### config.mk
export PLATFORM = asap7
export DESIGN_NAME = hex_scan_display_driver
export DESIGN_NICKNAME = d
export VERILOG_FILES = /design/src/rtl/hex_scan_display_driver.sv
export SDC_FILE = /design/constraint.sdc
export NUM_CORES = 1
export LEC_CHECK = 0
export BUFFER_PORTS_ARGS = -buffer_cell BUFx4_ASAP7_75t_R
export CAP_MARGIN = 10
export CELL_PAD_IN_SITES_DETAIL_PLACEMENT = 0
export CELL_PAD_IN_SITES_GLOBAL_PLACEMENT = 1
export CORE_MARGIN = 2.5
export CORE_UTILIZATION = 29
export CORNER = WC
export CTS_CLUSTER_DIAMETER = 15
export DETAILED_ROUTE_END_ITERATION = 10
export PLACE_DENSITY_LB_ADDON = 0.1
export RECOVER_POWER = 100
export SLEW_MARGIN = 20
export SYNTH_ARGS = -nofsm -noshare
export SYNTH_HDL_FRONTEND = slang
export SYNTH_SLANG_ARGS = --single-unit
### constraint.sdc
# times in ps, capacitances in fF
create_clock -name Clock -period 1650 [get_ports Clock]
set_clock_uncertainty 5 [all_clocks]
set_input_delay 165 -clock Clock [delete_from_list [all_inputs] [get_ports Clock]]
set_output_delay 165 -clock Clock [all_outputs]
set_load 1 [all_outputs]
### src/rtl/hex_scan_display_driver.sv
// hex_scan_display_driver
//   Takes a 32-bit debug word as 8 hex nibbles and drives one time-multiplexed
//   7-segment bank. Each digit slot lasts SCAN_DIV clocks. The first cycle of
//   every slot is dark to suppress ghosting while the anode switches.
//
// Parameters
//   SCAN_DIV    clocks per digit slot, including the dark cycle (2..2^20)
//   PRESCALE_W  prescaler width; 2^PRESCALE_W must be >= SCAN_DIV
//
// Ports
//   Clock         in   1  rising-edge system clock
//   Resetn        in   1  asynchronous active-low reset
//   Data_In       in  32  word to display; nibble k -> digit k (digit 0 rightmost)
//   Data_Valid    in   1  load strobe for Data_In
//   Freeze        in   1  1 = drop loads and hold the current snapshot
//   Blank         in   1  1 = all digits dark; scanning keeps running
//   Seg_Out       out  7  active-low segments {g,f,e,d,c,b,a}
//   Digit_En      out  8  active-low one-hot digit enables
//   Scan_Tick     out  1  high on the last cycle of each digit slot
//   Snapshot_Out  out 32  current snapshot register
//
// Optional build macro
//   HEX_LEADING_ZERO_BLANK_EN  when defined, digit k (k>=1) stays dark if
//                              snapshot nibbles k..7 are all zero.
module hex_scan_display_driver #(
  parameter int unsigned SCAN_DIV   = 50000,
  parameter int unsigned PRESCALE_W = 20
) (
  input  logic        Clock,
  input  logic        Resetn,
  input  logic [31:0] Data_In,
  input  logic        Data_Valid,
  input  logic        Freeze,
  input  logic        Blank,
  output logic [6:0]  Seg_Out,
  output logic [7:0]  Digit_En,
  output logic        Scan_Tick,
  output logic [31:0] Snapshot_Out
);

  localparam logic [PRESCALE_W-1:0] PRESC_LAST = PRESCALE_W'(SCAN_DIV - 1);

  logic [31:0]           snapshot_q, snapshot_d;
  logic [PRESCALE_W-1:0] presc_q, presc_d;
  logic [2:0]            idx_q, idx_d;
  logic                  slot_end;

  // Active-low gfedcba pattern for one hex nibble.
  function automatic logic [6:0] hex_to_seg(input logic [3:0] nib);
    logic [6:0] seg;
    case (nib)
      4'h0: seg = 7'h40;
      4'h1: seg = 7'h79;
      4'h2: seg = 7'h24;
      4'h3: seg = 7'h30;
      4'h4: seg = 7'h19;
      4'h5: seg = 7'h12;
      4'h6: seg = 7'h02;
      4'h7: seg = 7'h78;
      4'h8: seg = 7'h00;
      4'h9: seg = 7'h10;
      4'hA: seg = 7'h08;
      4'hB: seg = 7'h03;
      4'hC: seg = 7'h46;
      4'hD: seg = 7'h21;
      4'hE: seg = 7'h06;
      default: seg = 7'h0E;
    endcase
    return seg;
  endfunction

  assign slot_end = (presc_q == PRESC_LAST);

  always_comb begin
    snapshot_d = snapshot_q;
    // Loads are applied immediately, even mid-slot; while frozen they are lost.
    if (Data_Valid && !Freeze) begin
      snapshot_d = Data_In;
    end
    presc_d = slot_end ? '0 : presc_q + 1'b1;
    idx_d   = slot_end ? idx_q + 3'd1 : idx_q;
  end

  always_ff @(posedge Clock or negedge Resetn) begin
    if (!Resetn) begin
      snapshot_q <= '0;
      presc_q    <= '0;
      idx_q      <= '0;
    end else begin
      snapshot_q <= snapshot_d;
      presc_q    <= presc_d;
      idx_q      <= idx_d;
    end
  end

  // Per-digit nibble split and visibility.
  logic [3:0] nibble [8];
  logic [7:0] digit_shown;

  generate
    for (genvar gi = 0; gi < 8; gi++) begin : g_digit
      assign nibble[gi] = snapshot_q[4*gi +: 4];
`ifdef HEX_LEADING_ZERO_BLANK_EN
      if (gi == 0) begin : g_lsd
        // Rightmost digit is always lit so a zero word still reads "0".
        assign digit_shown[gi] = 1'b1;
      end else begin : g_upper
        assign digit_shown[gi] = |snapshot_q[31:4*gi];
      end
`else
      assign digit_shown[gi] = 1'b1;
`endif
    end
  endgenerate

  logic       digit_active;
  logic [3:0] nibble_sel;

  assign nibble_sel = nibble[idx_q];

  // Dark on the first cycle of each slot (ghost blanking), when Blank is
  // asserted, or when the digit is suppressed as a leading zero.
  assign digit_active = (presc_q != '0) && !Blank && digit_shown[idx_q];

  generate
    for (genvar gi = 0; gi < 8; gi++) begin : g_anode
      assign Digit_En[gi] = !(digit_active && (idx_q == 3'(gi)));
    end
  endgenerate

  assign Seg_Out      = digit_active ? hex_to_seg(nibble_sel) : 7'h7F;
  assign Scan_Tick    = slot_end;
  assign Snapshot_Out = snapshot_q;

endmodule

# Word level (Yosys, flattened, before mapping)
# Memories as Yosys holds them, arrays and structs flattened.
# Index checks and enable logic that the tools add are counted.
# totals
out_inout_bits,48
rom_bits,120
in_bits,37
ff_bits,55
wordCells,47
n_memories,2
# mem_list
name,words,width,rd,rd_clocked_by_memory_dff,wr,line_no,source
(no name shown),16,7,1,0,0,51,case (nib)
(no name shown),8,1,1,0,0,123,assign digit_active = (presc_q != '0) && !Blank && digit_shown[idx_q];
# classes
muxes,6
bitwise,1
reduce_logical,23
n_lt_le_gt_ge,2
n_eq_ne,8
addsub,2
# ops
op,count
$add 20x1->20 const B,1
$eq 20x16->1 const B,1
$mux 20,1
$reduce_bool 20->1,1
$bmux 4 s3,1
$eq 3x3->1 const B,4
$logic_and 1x1->1,11
$logic_not 1->1,10
$mux 4,2
$mux 7,1
$eq 3x2->1 const B,2
$ge 4x4->1 const B,1
$lt 3x4->1 const B,1
$not 3->4,1
$add 3x1->3 const B,1
$eq 3x1->1 const B,1
$logic_not 3->1,1
$mux 1,1

# Longest topological paths before layout
# Gate-level depths: netlist of the first run.
# An unclocked memory read counts as a cell.
# depth
depth_word,6
mapped_depth,9
mapped_depth_nobuf,7

# Worst setup path after synthesis of the first run
# Ideal clock, no wire load.
# synth_path
kind,flip-flop to flip-flop
start,reg presc_q[0]
end,reg presc_q[19]
t_arrival_ps,619.3
path_buffers,0
t_required_ps,1610.8
path_stages_with_launch,8
setup_time_ps,34.2
period_less_slack_ps,658.5
slack_ps,991.5
path_cell_list,DFFASRHQNx1 OR4x2 OR4x2 OR3x1 OR4x2 OR4x2 OR3x1 XOR2x2
# synth_via
elab_chain_len,2
word_cells_on_any_way,3
cone_classes,add/sub: 1; eq/ne: 1; mux: 1
# synth_rtl
item,line_no,source
"start, declared",44,"logic [PRESCALE_W-1:0] presc_q, presc_d;"
"start signal, assigned",91,presc_q <= presc_d;
$add 20x1->20 / $eq 20x16->1 (equally long branches),"80, 72",
$mux 20 (*),80,presc_d = slot_end ? '0 : presc_q + 1'b1;
via presc_d[19],44,
# Mark *: on every way through the listed nets, which the timed path passes. The rest lies on a longest branch.
# A chain may end at the register's enable or synchronous reset.

# Worst setup path in the final report of the first run
# layout_path
start,reg idx_q[1]
end,out Seg_Out[0]
# layout_via
elab_chain_len,6
word_cells_on_any_way,9
cone_classes,mux: 5; bitwise: 1; reduce/logical: 1; memory: 2
# layout_rtl
item,line_no,source
"start, declared",45,"logic [2:0] idx_q, idx_d;"
"start signal, assigned",92,idx_q <= idx_d;
$not 3->4 (not written as such),119,assign nibble_sel = nibble[idx_q];
$bmux 4 s3,119,
$mux 4 (not written as such) (2 in a row),119,
$mem_v2 16x7,n/a,
$mux 7 (*),131,assign Seg_Out = digit_active ? hex_to_seg(nibble_sel) : 7'h7F;
"end, declared",35,"output logic [6:0] Seg_Out,"
# Mark *: on every way between the ends. The rest lies on a longest branch, timed or not. The select of a mux whose other input is x is not followed.

==> impl_metrics.json, run 1 <==
{
  "outcome": "finished, final reports clean",
  "cellPowerDensity_mw_per_mm2": 1090,
  "finalSetupTns_ps": 0,
  "finish.net_count": 493,
  "vias": 3234,
  "m3_length_um": 479,
  "antennaDiodeCount": 0,
  "post-route-period-util_pct": 53.0,
  "number_of_hold_violations_in_the_final_report": 0,
  "chipWidth_um": 17.4,
  "stdcell_count": 547,
  "postSynthAreaPerCell_um2": 0.139,
  "critical_path.reg2reg.endpoint": "presc_q[19]",
  "maxUsedRoutingLayer": "M5",
  "ir_worst_vdd_uv": 353,
  "synth.yosys.warnings": 1,
  "floorplan.initialDensity_pct": 29.8,
  "worstRegToRegCells": 7,
  "detailedRoute.firstPassIterationCount": 2,
  "seq_area_frac_synth_pct": 46.5,
  "core_um2": 150,
  "finalWorstPathRequiredPeriod_ps": 874,
  "cell_mode_on_critical_path": "INVx1_ASAP7_75t_R",
  "track_usage_pct": 4.43,
  "post_drt_wl_per_cell_um": 2.05,
  "grt_setup_unrepaired": "no",
  "m4WireLength_um": 110,
  "die_height_um": 17.4,
  "pre_cts_slack_ps": 878,
  "final_antenna_net_count": 0,
  "critical_path.top_delay_family": "flip-flops",
  "postCtsHoldBufs": 0,
  "synth_area_um2": 44.8,
  "die_outline_area_um2": 304,
  "detailedPlacementHpwl_um": 888,
  "hp-class": "in -> async",
  "io_buffer_count": 84,
  "cts_setup_buffers": 0,
  "worst_slew_pin_slew_ps": 222,
  "total_power_uw": 63.8,
  "maxCapViolations": 0,
  "critical_path.reg2reg.startpoint": "presc_q[0]",
  "clock_sink_count": 55,
  "numCtsBuffers": 5,
  "maxClockFrequency_mhz": 1140,
  "clk_pin_slew_worst_paths_ps": 44,
  "number_of_global_route_vias_before_repair": 3063,
  "max_stage_delay_ps": 170,
  "mostFrequentLayoutCell": "BUFx4_ASAP7_75t_R",
  "clk-insertion-delay-late_ps": 87,
  "synth_cells": 323,
  "required_ps": 1480,
  "std_cell_rows": 45,
  "cp-start-kind": "register",
  "worst_setup_path_end_kind": "output pin",
  "post_route_cells_drive_above_1_share_pct": 32.8,
  "timing.slew.headroom_pct": 30.7,
  "grt_overflow": 0,
  "setup_violations": 0,
  "cell_chosen_for_the_clock_root": "BUFx4_ASAP7_75t_R",
  "htreeDepth": 2,
  "rrSetupSlack_ps": 958,
  "post_drt_via_cell_ratio": 5.91,
  "worstPathBufferInverterCount": 3,
  "ys_seq_elements": 55,
  "static-leakage-power_nw": 598,
  "post-place-cells": 537,
  "cts-resized-gates": 0,
  "worst-endpoint-arrival_ps": 704,
  "detail_route.wirelength.m2_um": 440,
  "setup_ws_ps": 776,
  "critical_path_top_delay_cell": "DFFASRHQNx1_ASAP7_75t_R",
  "max_slew_violation_count": 0,
  "io_pins": 85,
  "worstPathMaxFanout": 15,
  "clock_tree_from_tritoncts": "built",
  "synthDistinctLibCells": 27,
  "clock_path_buffers": 2,
  "drt_first_iter_violations": 54,
  "gp_congestion": 0.531,
  "crit_path_category": "reg -> out",
  "global_route_wire_length_before_repair_um": 1700,
  "timing.critical_path.cells": "INVx1 > OA211x2 > OR4x1 > NAND2x1 > INVx1 > AO21x1 > AO221x1 > BUFx4",
  "grt_start_max_net_pins": 56,
  "drc": 0,
  "syn2layout_area_growth_pct": 30.4,
  "final_cell_mix": "89 x BUFx4_ASAP7_75t_R, 55 x DFFASRHQNx1_ASAP7_75t_R, 55 x TIEHIx1_ASAP7_75t_R, 51 x AO21x1_ASAP7_75t_R",
  "drt_wl_total_um": 1120
}
[where the power goes]
part | switching [mW] | internal (mW)
Sequential | 0.00238 | 0.0247
Combinational | 0.00853 | 0.0122
Clock | 0.0101 | 0.00538
[flip-flops by register name, summed over array words and instances (netlist names)]
name / count
idx_q: 3
presc_q: 20
Snapshot_Out: 32
[cells in the mapped netlist]
master / instances / area [um2]
OR3x1_ASAP7_75t_R: 12 / 1.05
NOR3x1_ASAP7_75t_R: 1 / 0.160
AND2x2_ASAP7_75t_R: 25 / 2.19
INVx1_ASAP7_75t_R: 42 / 1.84
XNOR2x2_ASAP7_75t_R: 5 / 0.802
OR2x2_ASAP7_75t_R: 1 / 0.0875
OR4x1_ASAP7_75t_R: 7 / 0.714
OA211x2_ASAP7_75t_R: 2 / 0.233
NAND2x1_ASAP7_75t_R: 10 / 0.875
AO221x1_ASAP7_75t_R: 6 / 0.875
AND3x1_ASAP7_75t_R: 11 / 0.962
AND4x2_ASAP7_75t_R: 1 / 0.117
XOR2x2_ASAP7_75t_R: 11 / 1.76
AO22x1_ASAP7_75t_R: 2 / 0.262
OA21x2_ASAP7_75t_R: 1 / 0.102
OAI21x1_ASAP7_75t_R: 6 / 0.700
DFFASRHQNx1_ASAP7_75t_R: 55 / 20.8
NOR2x1_ASAP7_75t_R: 42 / 3.67
OR2x4_ASAP7_75t_R: 1 / 0.117
AND4x1_ASAP7_75t_R: 5 / 0.510
TIEHIx1_ASAP7_75t_R: 1 / 0.0437
AO211x2_ASAP7_75t_R: 1 / 0.233
AO33x2_ASAP7_75t_R: 1 / 0.146
AOI221x1_ASAP7_75t_R: 1 / 0.204
BUFx2_ASAP7_75t_R: 16 / 1.17
AO21x1_ASAP7_75t_R: 51 / 4.46
OR4x2_ASAP7_75t_R: 6 / 0.700
[per-stage QoR]
step	cell area [um2]	hold WS, ps	util (%)
after floorplan	47.2	89.1	-
after global placement	57.4	93.4	38.2
after detailed placement	57.4	93.6	38.2
after CTS	58.3	93.1	38.8
after global routing	58.5	54.9	38.9
final	58.5	60.9	38.9
[layout make-up]
type,count,area (um2)
well taps,90,2.62
inverters,42,1.84
clock inverters,2,0.394
fillers,805,91.8
flip-flops and latches,55,20.8
repair buffers,88,8.86
clock buffers,6,0.583
tie cells,55,2.41
multi-input cells,209,20.9
[logic make-up (layout without fill, tap and decap cells)]
family | after synthesis | in the layout | synth area share, %
and+or+nand+nor | 122 | 122 | 24.9
buffers and inverters | 58 | 138 | 6.70
other | 1 | 55 | 0.0976
DFF | 55 | 55 | 46.5
xor gates and xnor gates | 16 | 16 | 5.72
AOI/OAI and AO/OA | 71 | 71 | 16.1
[per-layer routing]
layer | track usage [%] | vias to the layer above
M4 | 2.36 | 62
M6 | 0 | 0
M3 | 7.70 | 159
M7 | 0 | -
M5 | 2.18 | 0
M2 | 9.60 | 1738
M1 | - | 1275
[worst max-delay path by stage]
stage,from,end,slack [ps],cells past startpoint
2_1_floorplan,presc_q[0],presc_q[19],991,7
3_3_place_gp,idx_q[1],Seg_Out[0],890,8
3_5_place_dp,idx_q[1],Seg_Out[0],878,8
4_1_cts,idx_q[1],Seg_Out[0],774,8
5_1_grt,idx_q[1],Seg_Out[0],741,8
6_report,idx_q[1],Seg_Out[0],776,8
Note: power is estimated with default switching activity, not from simulation.
==> run 2, diff against run 1 <==
- ABC_AREA: default -> 1
- clock period: 1650 -> 748 ps (I/O delays scaled with it)
==> run 2 against run 1 <==
Net effect:
- the run now ends with max-slew violations unresolved
- clock power rose by 130%
- first-iteration DRC count rose by 110%
- power rose by 120%
- setup slack got worse by 720 ps
- global-route usage rose by 0.50 points
- critical path depth rose by 2
- largest cell class unchanged
- largest power group unchanged
==> impl_metrics.json, run 2 <==
{
  "die_height_um": 18.6,
  "total_power_uw": 143,
  "cts-resized-gates": 0,
  "std_cell_rows": 49,
  "worst_setup_path_end_kind": "output pin",
  "number_of_hold_violations_in_the_final_report": 0,
  "clock_sink_count": 55,
  "io_buffer_count": 84,
  "worst_slew_pin_slew_ps": 402,
  "pre_cts_slack_ps": 160,
  "drt_wl_total_um": 1380,
  "vias": 3830,
  "postCtsHoldBufs": 0,
  "grt_start_max_net_pins": 56,
  "syn2layout_area_growth_pct": 23.8,
  "clk-insertion-delay-late_ps": 90,
  "post_synth_main_area_contributors": "DFFASRHQNx1_ASAP7_75t_R 39%, AND3x1_ASAP7_75t_R 6.6%, NOR2x1_ASAP7_75t_R 6.2%, AO21x1_ASAP7_75t_R 5.9%, AOI21x1_ASAP7_75t_R 5.9%",
  "number_of_global_route_vias_before_repair": 3656,
  "ir_worst_vdd_uv": 783,
  "rrSetupSlack_ps": 286,
  "ys_seq_elements": 55,
  "post_route_cells_drive_above_1_share_pct": 27.1,
  "worstRegToRegCells": 8,
  "worst_hold_slack_ps": 33.1,
  "numCtsBuffers": 5,
  "place_area_um2": 65.1,
  "final_cell_mix": "88 x BUFx4_ASAP7_75t_R, 65 x INVx1_ASAP7_75t_R, 55 x DFFASRHQNx1_ASAP7_75t_R, 55 x TIEHIx1_ASAP7_75t_R, 40 x AND3x1_ASAP7_75t_R",
  "worst-endpoint-arrival_ps": 609,
  "gp_congestion": 0.547,
  "grt_overflow": 0,
  "largest_register_ffs": 32,
  "seq_area_frac_synth_pct": 39.2,
  "crit_path_category": "reg -> out",
  "cp-start-kind": "register",
  "cell_chosen_for_the_clock_root": "BUFx4_ASAP7_75t_R",
  "synth_largest_area_cell": "DFFASRHQNx1_ASAP7_75t_R",
  "antennaDiodeCount": 0,
  "critical_path.reg2reg.endpoint": "presc_q[9]",
  "finalSetupTns_ps": 0,
  "chipWidth_um": 18.6,
  "drc": 0,
  "post_drt_wl_per_cell_um": 2.17,
  "mostFrequentLayoutCell": "BUFx4_ASAP7_75t_R",
  "synth.yosys.warnings": 1,
  "finish.net_count": 574,
  "worstPathMaxFanout": 12,
  "setup_ws_ps": 59.3,
  "synth_top_area_share_pct": 39.2,
  "worstSetupStartpoint": "idx_q[1]",
  "core_um2": 179,
  "global_route_wire_length_before_repair_um": 2110,
  "drt_first_iter_violations": 115,
  "ff_latch_area_um2": 20.8,
  "setup_violations": 0,
  "detailedRoute.firstPassIterationCount": 3,
  "maxClockFrequency_mhz": 1450,
  "final_antenna_net_count": 0,
  "netlist_top_cells_count": "58 x INVx1_ASAP7_75t_R, 55 x DFFASRHQNx1_ASAP7_75t_R, 40 x AND3x1_ASAP7_75t_R",
  "timing.slew.headroom_pct": -25.5,
  "post-synth-top-count-cell": "INVx1_ASAP7_75t_R",
  "required_ps": 668,
  "multi_input_area_um2": 26.6,
  "synth_ff_type": "DFFASRHQNx1_ASAP7_75t_R",
  "max_slew_violation_count": 90,
  "track_usage_pct": 4.93,
  "postSynthAreaPerCell_um2": 0.131,
  "ys_async_sr_fraction_pct": 100,
  "violations_in_the_final_reports": "max-slew violations",
  "synthDistinctLibCells": 34,
  "clock_path_buffers": 2,
  "hp-class": "in -> reg",
  "cts_setup_buffers": 0,
  "clk_pin_slew_worst_paths_ps": 49,
  "stdcell_area_um2": 65.9,
  "stdcell_count": 636,
  "finalWorstPathRequiredPeriod_ps": 689,
  "grt_setup_unrepaired": "no",
  "detailedPlacementHpwl_um": 1110,
  "io_pins": 85,
  "fillers": 954,
  "post-place-cells": 628,
  "post-route-period-util_pct": 92.1,
  "htreeDepth": 2,
  "floorplan.initialDensity_pct": 29.8,
  "cellPowerDensity_mw_per_mm2": 2170,
  "synth_cells": 407,
  "critical_path.reg2reg.startpoint": "presc_q[0]",
  "post_drt_via_cell_ratio": 6.02,
  "outcome": "finished with violations",
  "final_core_util_pct": 36.9,
  "die_outline_area_um2": 344,
  "synth_area_um2": 53.2,
  "worst_setup_path_endpoint": "Seg_Out[3]",
  "static-leakage-power_nw": 691,
  "maxCapViolations": 0,
  "clock_tree_from_tritoncts": "built"
}
## run 2: cell types whose count changed after synthesis, sizes merged, moves of 6 or more
| cell | change |
|---|---|
| AND3 | +29 |
| NAND2 | +23 |
| INV | +28 |
| AO21 | -13 |
| AND2 | -14 |
| AO221 | -6 |
| OR4 | -12 |
| OAI21 | +19 |
| NOR2 | +7 |
| AOI21 | +27 |
## run 2: final cells by class
cell class,count,share of cell area [%]
clock buffers,6,0.885
clock inverters,2,0.597
inverters,70,5.02
multi-input cells,261,40.4
flip-flops and latches,55,31.6
well taps,98,4.34
tie cells,55,3.65
repair buffers,89,13.5
## run 2: worst max-delay path, stage by stage (launching register included)
cell and delay (ps):
DFFASRHQNx1_ASAP7_75t_R 147, INVx3_ASAP7_75t_R 70, NOR2x1_ASAP7_75t_R 48, AOI22x1_ASAP7_75t_R 33, AOI21x1_ASAP7_75t_R 25, NOR2x2_ASAP7_75t_R 51, INVx5_ASAP7_75t_R 30, AOI21x1_ASAP7_75t_R 31
NAND2x1_ASAP7_75t_R 26, NAND2x2_ASAP7_75t_R 17, BUFx4_ASAP7_75t_R 37
## run 2: worst min-delay path by stage
stage | cells past startpoint | endpoint | from
floorplan | 0 | Snapshot_Out[0] | Resetn
global placement | 0 | presc_q[0] | presc_q[0]
detailed placement | 0 | presc_q[0] | presc_q[0]
CTS | 1 | Snapshot_Out[21] | Resetn
global route | 3 | Snapshot_Out[27] | Data_In[27]
finish | 3 | Snapshot_Out[26] | Data_In[26]
## run 2: where the power goes
group / internal (mW) / switching, mW
registers: 0.0539 / 0.00388
clock network: 0.0119 / 0.0231
logic: 0.0244 / 0.0250
total: 0.0902 / 0.0519
## run 2: routing by layer
metal  global-route usage, %  vias up  wire length, um
M1                         -     1503                -
M4                      2.53       59              115
M6                         0        0                0
M7                         0        -                0
M5                      1.81        2               81
M2                      10.7     2119              564
M3                      9.08      147              620
## run 2: cell families (layout without fill, tap and decap cells)
logic type | after synthesis | after routing | share of synthesized area, %
flip-flops | 55 | 55 | 39.2
AO/OA/AOI/OAI | 99 | 99 | 19.7
XOR/XNOR | 11 | 11 | 3.31
buffers and inverters | 90 | 167 | 10.8
AND/OR/NAND/NOR | 151 | 151 | 26.9
other | 1 | 55 | 0.0821
==> run 3, diff against run 2 <==
- CORE_MARGIN: 2.5 -> 1
- CORE_UTILIZATION: 29 -> 40
==> run 3 against run 2 <==
Net effect:
- the flow still finishes with violations (max-slew violations)
- worst hold slack got worse by 1.1 ps
- sequential power barely moved
- power rose by 0.91%
- maximum frequency fell by 0.62%
- via count rose by 0.37%
- non-clock buffer count did not move
- largest power group unchanged
- routed wire length fell by 16%
- clock power rose by 5%
- combinational power fell by 0.8%
- setup slack got worse by 4.3 ps
==> impl_metrics.json, run 3 (same netlist as run 2, synthesis figures left out) <==
{
  "core_um2": 130,
  "post_route_cells_drive_above_1_share_pct": 26.8,
  "stdcell_count": 622,
  "post_drt_via_cell_ratio": 6.18,
  "drt_wl_total_um": 1170,
  "internal_power_uw": 90.2,
  "grt_start_max_net_pins": 56,
  "gp_congestion": 0.559,
  "clock_sink_count": 55,
  "postCtsHoldBufs": 0,
  "grt_overflow": 0,
  "clock_tree_from_tritoncts": "built",
  "drt_first_iter_violations": 79,
  "worst-endpoint-arrival_ps": 613,
  "finalSetupTns_ps": 0,
  "multi_input_area_um2": 26.5,
  "antennaDiodeCount": 0,
  "power.net_switching_uw": 53.2,
  "clock_path_buffers": 2,
  "clk-insertion-delay-late_ps": 90,
  "finalWorstPathRequiredPeriod_ps": 693,
  "ir_worst_vdd_uv": 833,
  "required_ps": 668,
  "drc": 0,
  "cell_chosen_for_the_clock_root": "BUFx4_ASAP7_75t_R",
  "post_drt_wl_per_cell_um": 1.88,
  "p_seq_share_pct": 40.0,
  "clk_pin_slew_worst_paths_ps": 51,
  "cp-start-kind": "register",
  "maxClockFrequency_mhz": 1440,
  "worstRegToRegCells": 8,
  "detailedPlacementHpwl_um": 894,
  "floorplan.initialDensity_pct": 40.8,
  "number_of_hold_violations_in_the_final_report": 0,
  "timing.slew.headroom_pct": -19.4,
  "min_delay_path_depth": 3,
  "setup_violations": 0,
  "die_outline_area_um2": 183,
  "finish.net_count": 574,
  "die_height_um": 13.5,
  "final_antenna_net_count": 0,
  "worstPathMaxFanout": 13,
  "chipWidth_um": 13.5,
  "number_of_global_route_vias_before_repair": 3854,
  "outcome": "finished with violations",
  "global_route_wire_length_before_repair_um": 1850,
  "io_buffer_count": 84,
  "static-leakage-power_nw": 694,
  "worst_setup_path_end_kind": "output pin",
  "track_usage_pct": 8.06,
  "vias": 3844,
  "mostFrequentLayoutCell": "BUFx4_ASAP7_75t_R",
  "cellPowerDensity_mw_per_mm2": 2210,
  "post-route-period-util_pct": 92.6,
  "final_cell_mix": "88 x BUFx4_ASAP7_75t_R, 65 x INVx1_ASAP7_75t_R, 55 x DFFASRHQNx1_ASAP7_75t_R, 55 x TIEHIx1_ASAP7_75t_R, 40 x AND3x1_ASAP7_75t_R",
  "cts_setup_buffers": 0,
  "detailedRoute.firstPassIterationCount": 3,
  "io_pins": 85,
  "max_slew_violation_count": 90,
  "swShare_pct": 36.9,
  "numCtsBuffers": 5,
  "cts-resized-gates": 0,
  "violations_in_the_final_reports": "max-slew violations",
  "maxCapViolations": 0,
  "std_cell_rows": 42,
  "crit_path_category": "reg -> out",
  "share_comb_of_total_power_pct": 34.4,
  "syn2layout_area_growth_pct": 22.7,
  "worst_slew_pin_slew_ps": 382,
  "total_power_uw": 144,
  "post-place-cells": 614,
  "hp-class": "in -> reg",
  "htreeDepth": 2,
  "power.share.clock_pct": 25.6,
  "ff_latch_area_um2": 20.8,
  "largest_register_ffs": 32,
  "fillers": 772,
  "grt_setup_unrepaired": "no"
}
run 3: stage by stage:
step	hold slack [ps]	cell area [um2]	setup WS, ps	util, %
2_1_floorplan	41.6	55.6	281	-
3_3_place_gp	74.4	64.7	186	49.6
3_5_place_dp	75.0	64.7	176	49.6
4_1_cts	15.3	65.6	66.7	50.3
5_1_grt	28.2	65.3	29.8	50.1
6_report	32.0	65.3	55.0	50.1
run 3: cell type report:
class / instances / area share (%)
Timing Repair Buffer: 89 / 13.7
Sequential cell: 55 / 31.9
Tie cell: 55 / 3.68
Clock buffer: 5 / 0.781
Clock inverter: 3 / 0.513
Inverter: 70 / 5.07
Tap cell: 84 / 3.75
Multi-Input combinational cell: 261 / 40.5
run 3: power by group through the flow:
stage | clock, mW | combinational, mW | sequential [mW]
final | 0.0368 | 0.0496 | 0.0577
after global routing | 0.0395 | 0.0525 | 0.0580
after CTS | 0.0376 | 0.0503 | 0.0579
after detailed placement | 0 | 0.0502 | 0.0594
after global placement | 0 | 0.0501 | 0.0594
after floorplan | 0 | 0.0306 | 0.0588
run 3: worst max-delay path: stages, from the launching register on:
cell and delay [ps]:
DFFASRHQNx1_ASAP7_75t_R 106, BUFx2_ASAP7_75t_R 91, NOR2x1_ASAP7_75t_R 66, AOI22x1_ASAP7_75t_R 36
AOI21x1_ASAP7_75t_R 29, NOR2x2_ASAP7_75t_R 50, INVx5_ASAP7_75t_R 29, AOI21x1_ASAP7_75t_R 32
NAND2x1_ASAP7_75t_R 26, NAND2x2_ASAP7_75t_R 17, BUFx4_ASAP7_75t_R 37
run 3: layer usage:
layer	global-route usage, %	wire, um	part of all wire (%)	up-vias
M5	2.86	61	5.2	0
M1	-	-	-	1503
M7	0	0	0	-
M3	18.0	625	54	193
M4	1.99	82	7.0	73
M2	16.2	397	34	2075
M6	0	0	0	0
run 3: final timing paths:
path / from / to / slack, ps
min: Data_In[9] / Snapshot_Out[9] / 32
max reg2reg: presc_q[0] / presc_q[9] / 291
max in group asynchronous: Resetn / Snapshot_Out[29] / 594
min in group asynchronous: Resetn / presc_q[18] / 55
min reg2reg: presc_q[0] / presc_q[0] / 74
max: idx_q[1] / Seg_Out[3] / 55
